--- src/rtl/work_proto_pkg.sv ---
// rtl/work_proto_pkg.sv - Shared constants and state encoding for the work frame protocol
package work_proto_pkg;

  localparam int FRAME_BYTES    = 64;
  localparam int MIDSTATE_BYTES = 32;
  localparam int PAD_BYTES      = 20;
  localparam int DATA2_BYTES    = 12;
  localparam int FRAME_BITS     = FRAME_BYTES * 8;
  localparam int RX_GUARD_BITS  = 22;

  typedef enum logic [2:0] {IDLE, START, WAIT, GAP, DONE} work_state_e;

  // Frame layout shared by transmitter and receiver: midstate on top, data2 in the low bits.
  function automatic logic [FRAME_BITS-1:0] build_frame(
    input logic [MIDSTATE_BYTES*8-1:0] midstate,
    input logic [DATA2_BYTES*8-1:0]    data2
  );
    return {midstate, {(PAD_BYTES*8){1'b0}}, data2};
  endfunction

endpackage

--- src/rtl/async_transmitter.sv ---
// rtl/async_transmitter.sv - 8N1 UART byte transmitter, LSB first, no reset
module async_transmitter #(
  parameter int unsigned CLKS_PER_BIT = 16
) (
  input  logic       clk,
  input  logic       TxD_start,
  input  logic [7:0] TxD_data,
  output logic       TxD,
  output logic       TxD_busy
);

  localparam int unsigned DIV_W = (CLKS_PER_BIT > 1) ? $clog2(CLKS_PER_BIT) : 1;
  localparam logic [DIV_W-1:0] DIV_LAST = DIV_W'(CLKS_PER_BIT - 1);

  // Power-up values stand in for a reset so the line idles high from configuration.
  logic             busy_q  = 1'b0;
  logic [3:0]       bit_q   = '0;
  logic [DIV_W-1:0] div_q   = '0;
  logic [9:0]       shift_q = '1;

  always_ff @(posedge clk) begin
    if (!busy_q) begin
      if (TxD_start) begin
        busy_q  <= 1'b1;
        shift_q <= {1'b1, TxD_data, 1'b0};
        bit_q   <= '0;
        div_q   <= '0;
      end
    end else if (div_q == DIV_LAST) begin
      div_q   <= '0;
      shift_q <= {1'b1, shift_q[9:1]};
      if (bit_q == 4'd9) begin
        busy_q <= 1'b0;
      end else begin
        bit_q <= bit_q + 4'd1;
      end
    end else begin
      div_q <= div_q + DIV_W'(1);
    end
  end

  assign TxD      = shift_q[0];
  assign TxD_busy = busy_q;

endmodule

--- src/rtl/work_transmit.sv ---
// rtl/work_transmit.sv - Serializes a 64-byte work frame MSB-first through async_transmitter
module work_transmit
  import work_proto_pkg::*;
#(
  parameter int unsigned GAP_CYCLES   = 0,
  parameter int unsigned CLKS_PER_BIT = 16
) (
  input  logic         clk,
  input  logic         reset,
  input  logic [255:0] midstate,
  input  logic [95:0]  data2,
  input  logic         send,
  output logic         busy,
  output logic         done,
  output logic         TxD
);

  localparam logic [5:0] LAST_BYTE = 6'(FRAME_BYTES - 1);
  localparam logic [RX_GUARD_BITS-1:0] GAP_LAST =
    RX_GUARD_BITS'((GAP_CYCLES == 0) ? 0 : GAP_CYCLES - 1);
  localparam logic [RX_GUARD_BITS-1:0] GAP_ONE = RX_GUARD_BITS'(1);

  work_state_e              state_q, state_d;
  logic [FRAME_BITS-1:0]    frame_q, frame_d;
  logic [5:0]               byte_q, byte_d;
  logic [RX_GUARD_BITS-1:0] gap_q, gap_d;
  logic                     txd_busy_q;
  logic                     txd_start;
  logic                     txd_busy;
  logic [7:0]               txd_data;

  always_ff @(posedge clk) begin
    if (reset) begin
      state_q <= IDLE;
      frame_q <= '0;
      byte_q  <= '0;
      gap_q   <= '0;
    end else begin
      state_q <= state_d;
      frame_q <= frame_d;
      byte_q  <= byte_d;
      gap_q   <= gap_d;
    end
  end

  // Left unreset on purpose: the transmitter keeps running through reset and
  // START must see a genuine rising edge of its busy flag.
  always_ff @(posedge clk) begin
    txd_busy_q <= txd_busy;
  end

  always_comb begin
    state_d   = state_q;
    frame_d   = frame_q;
    byte_d    = byte_q;
    gap_d     = gap_q;
    busy      = 1'b1;
    done      = 1'b0;
    txd_start = 1'b0;
    unique case (state_q)
      IDLE: begin
        busy = 1'b0;
        if (send) begin
          frame_d = build_frame(midstate, data2);
          byte_d  = '0;
          state_d = START;
        end
      end
      START: begin
        txd_start = 1'b1;
        if (txd_busy && !txd_busy_q) state_d = WAIT;
      end
      WAIT: begin
        if (!txd_busy) begin
          if (byte_q == LAST_BYTE) begin
            state_d = DONE;
          end else begin
            frame_d = {frame_q[FRAME_BITS-9:0], 8'h00};
            byte_d  = byte_q + 6'd1;
            gap_d   = '0;
            state_d = (GAP_CYCLES == 0) ? START : GAP;
          end
        end
      end
      GAP: begin
        if (gap_q == GAP_LAST) state_d = START;
        else                   gap_d   = gap_q + GAP_ONE;
      end
      DONE: begin
        done    = 1'b1;
        state_d = IDLE;
      end
      default: state_d = IDLE;
    endcase
  end

  assign txd_data = frame_q[FRAME_BITS-1 -: 8];

  async_transmitter #(
    .CLKS_PER_BIT(CLKS_PER_BIT)
  ) u_tx (
    .clk      (clk),
    .TxD_start(txd_start),
    .TxD_data (txd_data),
    .TxD      (TxD),
    .TxD_busy (txd_busy)
  );

endmodule

--- config.mk ---
export PLATFORM = ihp-sg13g2
export DESIGN_NAME = work_transmit
export DESIGN_NICKNAME = d
export VERILOG_FILES = /design/src/rtl/work_proto_pkg.sv /design/src/rtl/async_transmitter.sv /design/src/rtl/work_transmit.sv
export SDC_FILE = /design/constraint.sdc
export NUM_CORES = 1
export LEC_CHECK = 0
export BUFFER_PORTS_ARGS = -buffer_cell sg13g2_buf_4
export CAP_MARGIN = 20
export CORE_ASPECT_RATIO = 2
export CORE_UTILIZATION = 35
export CTS_BUF_LIST = sg13g2_buf_16
export DETAILED_ROUTE_END_ITERATION = 8
export SYNTH_ARGS = -nofsm -noshare
export SYNTH_HDL_FRONTEND = slang
export SYNTH_SLANG_ARGS = --single-unit
--- constraint.sdc ---
create_clock -name clk -period 1.3 [get_ports clk]
set_input_delay 0.13 -clock clk [delete_from_list [all_inputs] [get_ports clk]]
set_output_delay 0.13 -clock clk [all_outputs]
set_load 0.05 [all_outputs]
==> impl_metrics.ini, run 1 <==
[floorplan]
core_area_um2 = 142000
placementRows = 141
start_util_pct = 35.2
nWellTaps = 0
die_area_um2 = 173000
io_pins = 358
die_h_um = 570
die_w_um = 303

[drt]
final_antenna_net_count = 0
vias_per_cell = 5.44
drc = 0
initialDrtViolationCount = 1108
finalWirelength_um = 116000
first_pass_iters = 4
via_count = 22714
wl_per_cell_um = 27.9

[critical_path]
crit_path_start_kind = flop
path_max_fanout = 8
critPathKind = flop to flop
end_kind = flop
r2r_slack_ps = -50
required_ps = 1510
arrival_ps = 1550

[power_and_ir_drop]
power_frac_clock_pct = 35.9
seq_power_share_pct = 54.5
leakage_uw = 4.92
switching_share_pct = 17.1
intPower_uw = 38000
power_uw = 45900
power_frac_comb_pct = 9.6
peakVddDrop_mv = 19.2
power-per-cell-area_nw_per_um2 = 625
p_sw_uw = 7850

[clock_tree]
cts_max_level = 4
cts_buffers = 88
cts-root-buf = buf_16
path_clk_slew_ps = 20
cts_buffer_depth = 3
insertion_delay_ps = 350
clock-sinks = 562
cts_tree = done

[synth]
synthCells = 2793
synth-seq-area-share_pct = 54.9
ys_ff_latch = 562
synthDistinctLibCells = 33
syn_avg_cell_area_um2 = 17.9
syn-cell-area_um2 = 50100
ys_warn_count = 1

[finish]
syn_to_final_growth_pct = 46.6
diodes = 0
final_area_um2 = 73500
fin_nets = 4519
drive_gt1_share_pct = 27.0

[sta]
rsz0062_at_grt = true
slew_violations = 0
max_slew_margin_pct = 88.1
setup-violations-final = 17
finalClockSkew_ps = 13.3
hold_violations = 0
timing.fmax_mhz = 743
drv_fanout = 1
worst_slack_ps = -46.7
holdWs_ps = 76.8
finalCritPeriodShare_pct = 104
worst_slew_pin_slew_ps = 297
period_needed_ps = 1350

[global_routing]
grt_max_degree = 17
grt_pass1_wl_um = 170000
grt_usage_pct = 8.46
use_metal2_pct = 22.0
grt_use_metal3_pct = 12.6
overflow = 0
busiest_layer = Metal2
grt_antenna_before_repair = 1
first_global_vias = 23739
metal4_usage_pct = 0.151

[place]
placed_area_um2 = 62500
port_buffers = 357
gp_congestion = 0.568
place_ws_ps = -495
dpl.hpwl_um = 89700

[worst_hold_path]
worstHoldPathType = input pin to flop

[status]
status = finished with violations
violations = fanout limit, setup timing

[flow_run]
maxCapViolations = 0
-- logic make-up (layout without fill, tap and decap cells) --
logic type	count (synthesis)	in the layout	share of synthesized area, %
other	1	562	0.0145
buffers and inverters	280	1098	5.69
DFF	562	562	54.9
and+or+nand+nor	1358	1358	21.5
AOI/OAI and AO/OA	233	233	4.89
xor gates and xnor gates	8	8	0.232
muxes	351	351	12.7
-- power by group through the flow --
stage	logic [uW]	registers (uW)	clock network [uW]
after detailed placement	3380	25200	0
after floorplan	1940	25000	0
after global routing	4820	25100	17300
final	4420	25000	16500
after CTS	3760	25000	16600
after global placement	3340	25200	0
-- critical path: stages, from the launching register on --
cell      delay (ps)
dfrbpq_2         190
and3_1           140
a21o_2           140
a21o_1           140
buf_8            120
buf_16            90
buf_16            80
buf_16            80
buf_16            80
nor2_2            30
nor3_2           110
-- cells in the final DEF (no fill, tap or decap), types with 5 or more instances in the layout --
cell,n
buf_1,226
nor4_2,5
nor2_1,712
nand3_1,21
dfrbpq_2,7
nand2_1,28
nand3b_1,5
nand4_1,12
mux2_1,351
inv_1,19
buf_4,399
nor3_2,186
and2_1,13
a21oi_1,24
dlygate4sd3_1,104
nand2b_1,11
dfrbpq_1,555
tiehi,562
buf_8,99
o21ai_1,26
buf_16,172
buf_2,79
a22oi_1,172
a21o_1,5
nor2_2,172
nor3_1,170
-- final timing paths --
path	endpoint	cells past startpoint	startpoint
max	frame_q[51]	10	byte_q[5]
max reg2reg	frame_q[51]	10	byte_q[5]
min	frame_q[304]	4	midstate[48]
min reg2reg	u_tx.shift_q[3]	2	u_tx.shift_q[3]
-- sequential cells by signal, summed over array words and instances, names as in the netlist --
register	cells
gap_q	22
u_tx.bit_q	4
txd_busy_q	1
u_tx.TxD_busy	1
u_tx.div_q	4
state_q	3
frame_q	512
byte_q	6
u_tx.shift_q	9
-- cell usage after synthesis (all sizes together) --
library cell / instances / area, um^2
xor2: 4 / 58.1
a21oi: 27 / 245
nand3: 21 / 191
inv: 19 / 103
dfrbpq: 562 / 27500
xnor2: 4 / 58.1
nor2: 884 / 6420
and2: 13 / 118
and3: 3 / 38.1
nand3b: 5 / 63.5
or4: 4 / 58.1
nor3: 356 / 3240
or2: 4 / 36.3
mux2: 351 / 6370
nand4: 12 / 131
a21o: 6 / 76.2
nor4: 9 / 109
buf: 261 / 2750
a221oi: 2 / 29.0
or3: 4 / 50.8
tiehi: 1 / 7.26
nand2: 29 / 210
nand2b: 12 / 109
o21ai: 26 / 236
a22oi: 172 / 1870
nor2b: 2 / 18.1
-- layer usage --
layer / wire length, um / vias up
Metal5: 21 / -
Metal4: 2240 / 2
Metal2: 66400 / 10203
Metal1: - / 12192
Metal3: 47600 / 317
-- per-stage QoR --
stage | TNS (ps) | util (%) | cells
2_1_floorplan | -1600 | - | 3354
3_3_place_gp | -705 | 43.9 | 3918
3_5_place_dp | -17940 | 43.9 | 3928
4_1_cts | -355 | 48.9 | 4142
5_1_grt | -20010 | 51.7 | 4172
6_report | -253 | 51.7 | 4172
-- final cells by class --
class                   count  area [um^2]
repair buffers            981        15500
multi-input cells        1950        21800
inverters                  19          103
tie cells                 562         4080
clock buffers              98         4450
flip-flops and latches    562        27500
fillers                  7715        68800
-- timing repair --
action,in CTS,in global routing
hold endpoints to repair,96,8
pin swaps,28,213
hold buffers,96,8
endpoints found under the setup margin,285,506
setup buffers,24,29
resized for setup,128,500
(Power assumes the default switching activity.)
==> run 2, diff against run 1 <==
TNS_END_PERCENT = 10   (was unset)
==> run 2 against run 1 <==
  * The run still ends with fanout limit, setup timing unresolved
  * Utilization is 1.6 points lower
  * Sequential power about the same
  * Clock skew down 0.62 ps
  * Via count fell by 0.73%
  * Critical path depth down 1
  * Die area did not move
  * Setup slack gained 20 ps
  * Power down 0.78%
  * Wire length decreased by 1.7%
  * Critical endpoint is now gap_q[1]
  * Largest power group unchanged
  * Highest routed layer is now Metal4
==> impl_metrics.ini, run 2 (synthesis results as in run 1) <==
[status]
status = finished with violations
violations = fanout limit, setup timing

[critical_path]
required_ps = 1510
arrival_ps = 1540
cpPeakStageDelay_ps = 180
critPathKind = flop to flop
reg2reg_to = gap_q[1]
r2r_slack_ps = -30
cpLargestDelayFamily = buffers and inverters
crit_chain = buf_1 -> nor4_2 -> buf_2 -> nand4_1 -> o21ai_1 -> buf_4 -> buf_8 -> nand3_1 -> a21oi_1
end_kind = flop
critPathBufInv = 4
path_max_fanout = 8
reg2reg_depth = 9
critPathSlowestCell = dfrbpq_1
crit_path_start_kind = flop
r2r_start = gap_q[2]

[worst_hold_path]
hold_path_depth = 4
hold_start = midstate[85]
holdPathEnd = frame_q[341]
worstHoldPathType = input pin to flop

[floorplan]
placementRows = 141
die_h_um = 570
nWellTaps = 0
die_area_um2 = 173000
core_area_um2 = 142000
io_pins = 358
start_util_pct = 35.2
die_w_um = 303

[place]
placed_cells = 3929
dpl.hpwl_um = 89400
gp_congestion = 0.563
port_buffers = 357

[drt]
wl_metal3_um = 47200
finalWirelength_um = 114000
final_antenna_net_count = 0
drc = 0
wl_metal4_um = 1810
initialDrtViolationCount = 1013
wl_metal2_um = 65300
first_pass_iters = 5
top_layer_used = Metal4
via_count = 22549
wl_per_cell_um = 27.5
vias_per_cell = 5.43

[finish]
regArea_um2 = 27500
final_common_cell = nor2_1
syn_to_final_growth_pct = 41.9
regMostFlops = frame_q
reg_top3 = frame_q: 512 flops, gap_q: 22 flops, u_tx.shift_q: 9 flops
mostFrequentLayoutCells = nor2_1 (774), tiehi (562), dfrbpq_1 (558)
multi_input_area_um2 = 21000
diodes = 0
utilization_pct = 50.0
instances_no_fill = 4153
fillers = 7917
largest_reg_flops = 512
drive_gt1_share_pct = 23.4
fin_nets = 4500

[power_and_ir_drop]
power-per-cell-area_nw_per_um2 = 640
power_uw = 45500
leakage_uw = 5.00
peakVddDrop_mv = 13.0

[sta]
finalClockSkew_ps = 12.7
rsz0062_at_grt = true
finalCritPeriodShare_pct = 102
period_needed_ps = 1330
holdWs_ps = 76.2
slew_violations = 0
setup_tns_ps = -128
worst_slew_pin_slew_ps = 310
timing.fmax_mhz = 754
max_slew_margin_pct = 87.6
hold_violations = 0
drv_fanout = 1
worst_slack_ps = -26.6
setup-violations-final = 15

[global_routing]
first_global_vias = 23433
grt_usage_pct = 8.42
grt_max_degree = 17
grt_antenna_before_repair = 0
overflow = 0
grt_pass1_wl_um = 169000

[clock_tree]
cts_buffer_depth = 3
cts_tree = done
cts_max_level = 4
insertion_delay_ps = 340
clock-sinks = 562
cts_buffers = 88
cts-root-buf = buf_16
path_clk_slew_ps = 30

[flow_run]
maxCapViolations = 0
==> run 2: cell count changes in the layout (fill, tap and decap cells not counted), sizes merged <==
cell and delta:
buf -20, dlygate4sd3 +1
==> run 2: layout make-up <==
cell class                 instances  share of cell area (%)
inverter                          19                   0.145
sequential                       562                    38.7
tie                              562                    5.73
timing repair buffer             962                    19.6
multi-input combinational       1950                    29.5
clock buffer                      98                    6.25
==> run 2: worst max path at each step <==
stage          cells past startpoint           end       from  slack, ps
3_5_place_dp                       9  frame_q[214]  byte_q[4]       -260
5_1_grt                            9  frame_q[399]  byte_q[4]       -130
6_report                           9      gap_q[1]   gap_q[2]        -30
2_1_floorplan                     12  frame_q[432]  byte_q[0]         -5
4_1_cts                            9  frame_q[169]  byte_q[5]        -50
3_3_place_gp                       8  frame_q[264]  byte_q[1]       -110
==> run 2: layer usage <==
metal,up-vias,track usage [%]
Metal5,-,0
Metal4,0,0.0391
Metal3,308,12.5
Metal2,10086,22.1
Metal1,12155,-
==> run 2: where the power goes <==
| group | switching (uW) | total [uW] | internal (uW) |
|---|---|---|---|
| logic | 1810 | 4030 | 2220 |
| registers | 383 | 25000 | 24600 |
| clock network | 5550 | 16500 | 10900 |
==> run 2: worst reg2reg max path, stage by stage, from the launching register on <==
cell      delay, ps
dfrbpq_1        180
buf_1            80
nor4_2          130
buf_2           110
nand4_1         110
o21ai_1         150
buf_4           160
buf_8            90
nand3_1          90
a21oi_1         100
==> run 2: what timing repair did <==
| action | CTS | global route |
|---|---|---|
| setup buffers | 18 | 8 |
| pin swaps | 14 | 114 |
| hold buffers | 76 | 29 |
| endpoints found under the hold margin | 76 | 29 |
| endpoints found under the setup margin | 483 | 514 |
| gates resized for setup | 114 | 308 |
==> run 2: per-stage QoR <==
step | cell area [um^2] | setup WS (ps)
CTS | 68700 | -47.4
global placement | 62100 | -106
global route | 71100 | -130
detailed placement | 62100 | -263
finish | 71100 | -26.6
floorplan | 54200 | -5.30
==> run 3, diff against run 2 <==
clock period = 1.1 ns   (was 1.3 ns; I/O delays follow)
==> run 3 against run 2 <==
  * Non-clock buffer count up 130
  * Setup slack got worse by 210 ps
  * Sequential power up 18%
  * Final cell count is 3.1% higher
  * Critical path type unchanged
  * Sequential share of layout area fell by 1.2 points
  * Highest routed layer is now Metal5
  * Die area unchanged
  * Count of clock-buffer cells in the layout unchanged
  * The flow still finishes with violations (fanout limit, setup timing)
  * Sequential cell count unchanged
==> impl_metrics.ini, run 3 (synthesis results as in run 1) <==
[status]
status = finished with violations
violations = fanout limit, setup timing

[place]
placed_cells = 3961
dpl.hpwl_um = 90100
gp_congestion = 0.561
port_buffers = 357
placed_area_um2 = 63200
place_ws_ps = -352

[worst_hold_path]
worstHoldPathType = input pin to flop
hold_start = midstate[173]

[sta]
drv_fanout = 1
holdWs_ps = 59.4
hold_violations = 0
worst_slew_pin_slew_ps = 250
worst_slack_ps = -233
max_slew_margin_pct = 90.0
rsz0062_at_grt = true
finalClockSkew_ps = 15.2
setup-violations-final = 555
slew_violations = 0
period_needed_ps = 1330
timing.fmax_mhz = 750
finalCritPeriodShare_pct = 121

[floorplan]
die_area_um2 = 173000
core_area_um2 = 142000
nWellTaps = 0
die_h_um = 570
die_w_um = 303
io_pins = 358
placementRows = 141
start_util_pct = 35.2

[global_routing]
first_global_vias = 24040
overflow = 0
grt_usage_pct = 8.66
grt_pass1_wl_um = 175000
grt_max_degree = 17
grt_antenna_before_repair = 4

[power_and_ir_drop]
leakage_uw = 4.92
peakVddDrop_mv = 12.7
power-per-cell-area_nw_per_um2 = 735
power_uw = 54000

[critical_path]
path_max_fanout = 3
crit_path_start_kind = flop
end_kind = flop
critPathKind = flop to flop
critPathLaunch = gap_q[1]
required_ps = 1320
arrival_ps = 1560
r2r_start = gap_q[1]

[finish]
largest_reg_flops = 512
mostFrequentLayoutCells = nor2_1 (818), tiehi (562), dfrbpq_1 (551)
diodes = 0
fin_nets = 4630
regArea_um2 = 27600
regMostFlops = frame_q
fillers = 7719
final_common_cell = nor2_1
reg_top3 = frame_q: 512 flops, gap_q: 22 flops, u_tx.shift_q: 9 flops
drive_gt1_share_pct = 22.6
final_area_um2 = 73500
syn_to_final_growth_pct = 46.6
multi_input_area_um2 = 20700
instances_no_fill = 4283

[drt]
first_pass_iters = 5
via_count = 23097
final_antenna_net_count = 0
initialDrtViolationCount = 1176
drc = 0
wl_metal2_um = 67200
finalWirelength_um = 117000
wl_metal4_um = 2010
wl_metal3_um = 47800
vias_per_cell = 5.39
wl_per_cell_um = 27.3

[clock_tree]
cts_buffers = 88
cts_max_level = 4
cts_tree = done
clock-sinks = 562
cts-root-buf = buf_16
insertion_delay_ps = 350
path_clk_slew_ps = 30
cts_buffer_depth = 3

[flow_run]
maxCapViolations = 0
[run 3: cell types whose count changed in the layout (fill, tap and decap cells not counted), sizes merged]
| cell | change |
|---|---|
| dlygate4sd3 | +90 |
| buf | +40 |
[run 3: routing by layer]
metal,share of wire (%),track usage (%),up-vias
Metal1,-,-,12430
Metal2,57,22.9,10370
Metal3,41,12.7,291
Metal4,1.7,0.0757,6
Metal5,0.037,0,-
[run 3: repair_timing]
action	CTS	global route
setup endpoints to repair	555	557
hold buffers	180	15
gates resized for setup	159	220
pin swaps	52	49
gates cloned	0	0
setup buffers	24	14
hold endpoints to repair	180	15
[run 3: through the flow]
step / setup TNS [ps] / util (%)
floorplan: -87400 / -
global placement: -83620 / 44.4
detailed placement: -98160 / 44.4
CTS: -88420 / 50.5
global route: -124920 / 51.7
finish: -69460 / 51.7
[run 3: power breakdown]
group	internal [uW]	switching (uW)
Combinational	2840	2180
Sequential	29100	468
Clock	12900	6510
Total	44900	9160
[run 3: area by class of cell]
class | count | share of cell area [%]
Clock buffer | 98 | 6.05
Inverter | 19 | 0.141
Multi-Input combinational cell | 1950 | 28.1
Sequential cell | 562 | 37.5
Tie cell | 562 | 5.55
Timing Repair Buffer | 1092 | 22.6
[run 3: critical path, stage by stage (launching register included)]
cell and delay, ps:
dfrbpq_1 210, nand4_1 160, buf_2 120, nor4_2 170, nand4_1 160, buf_2 120
buf_8 80, or3_1 140, nand4_1 50
[run 3: path summary, 6_finish.rpt]
path	depth (start not counted)	slack [ps]	end
max	8	-230	gap_q[20]
min	4	60	frame_q[429]
max reg2reg	8	-230	gap_q[20]
min reg2reg	2	280	u_tx.shift_q[4]
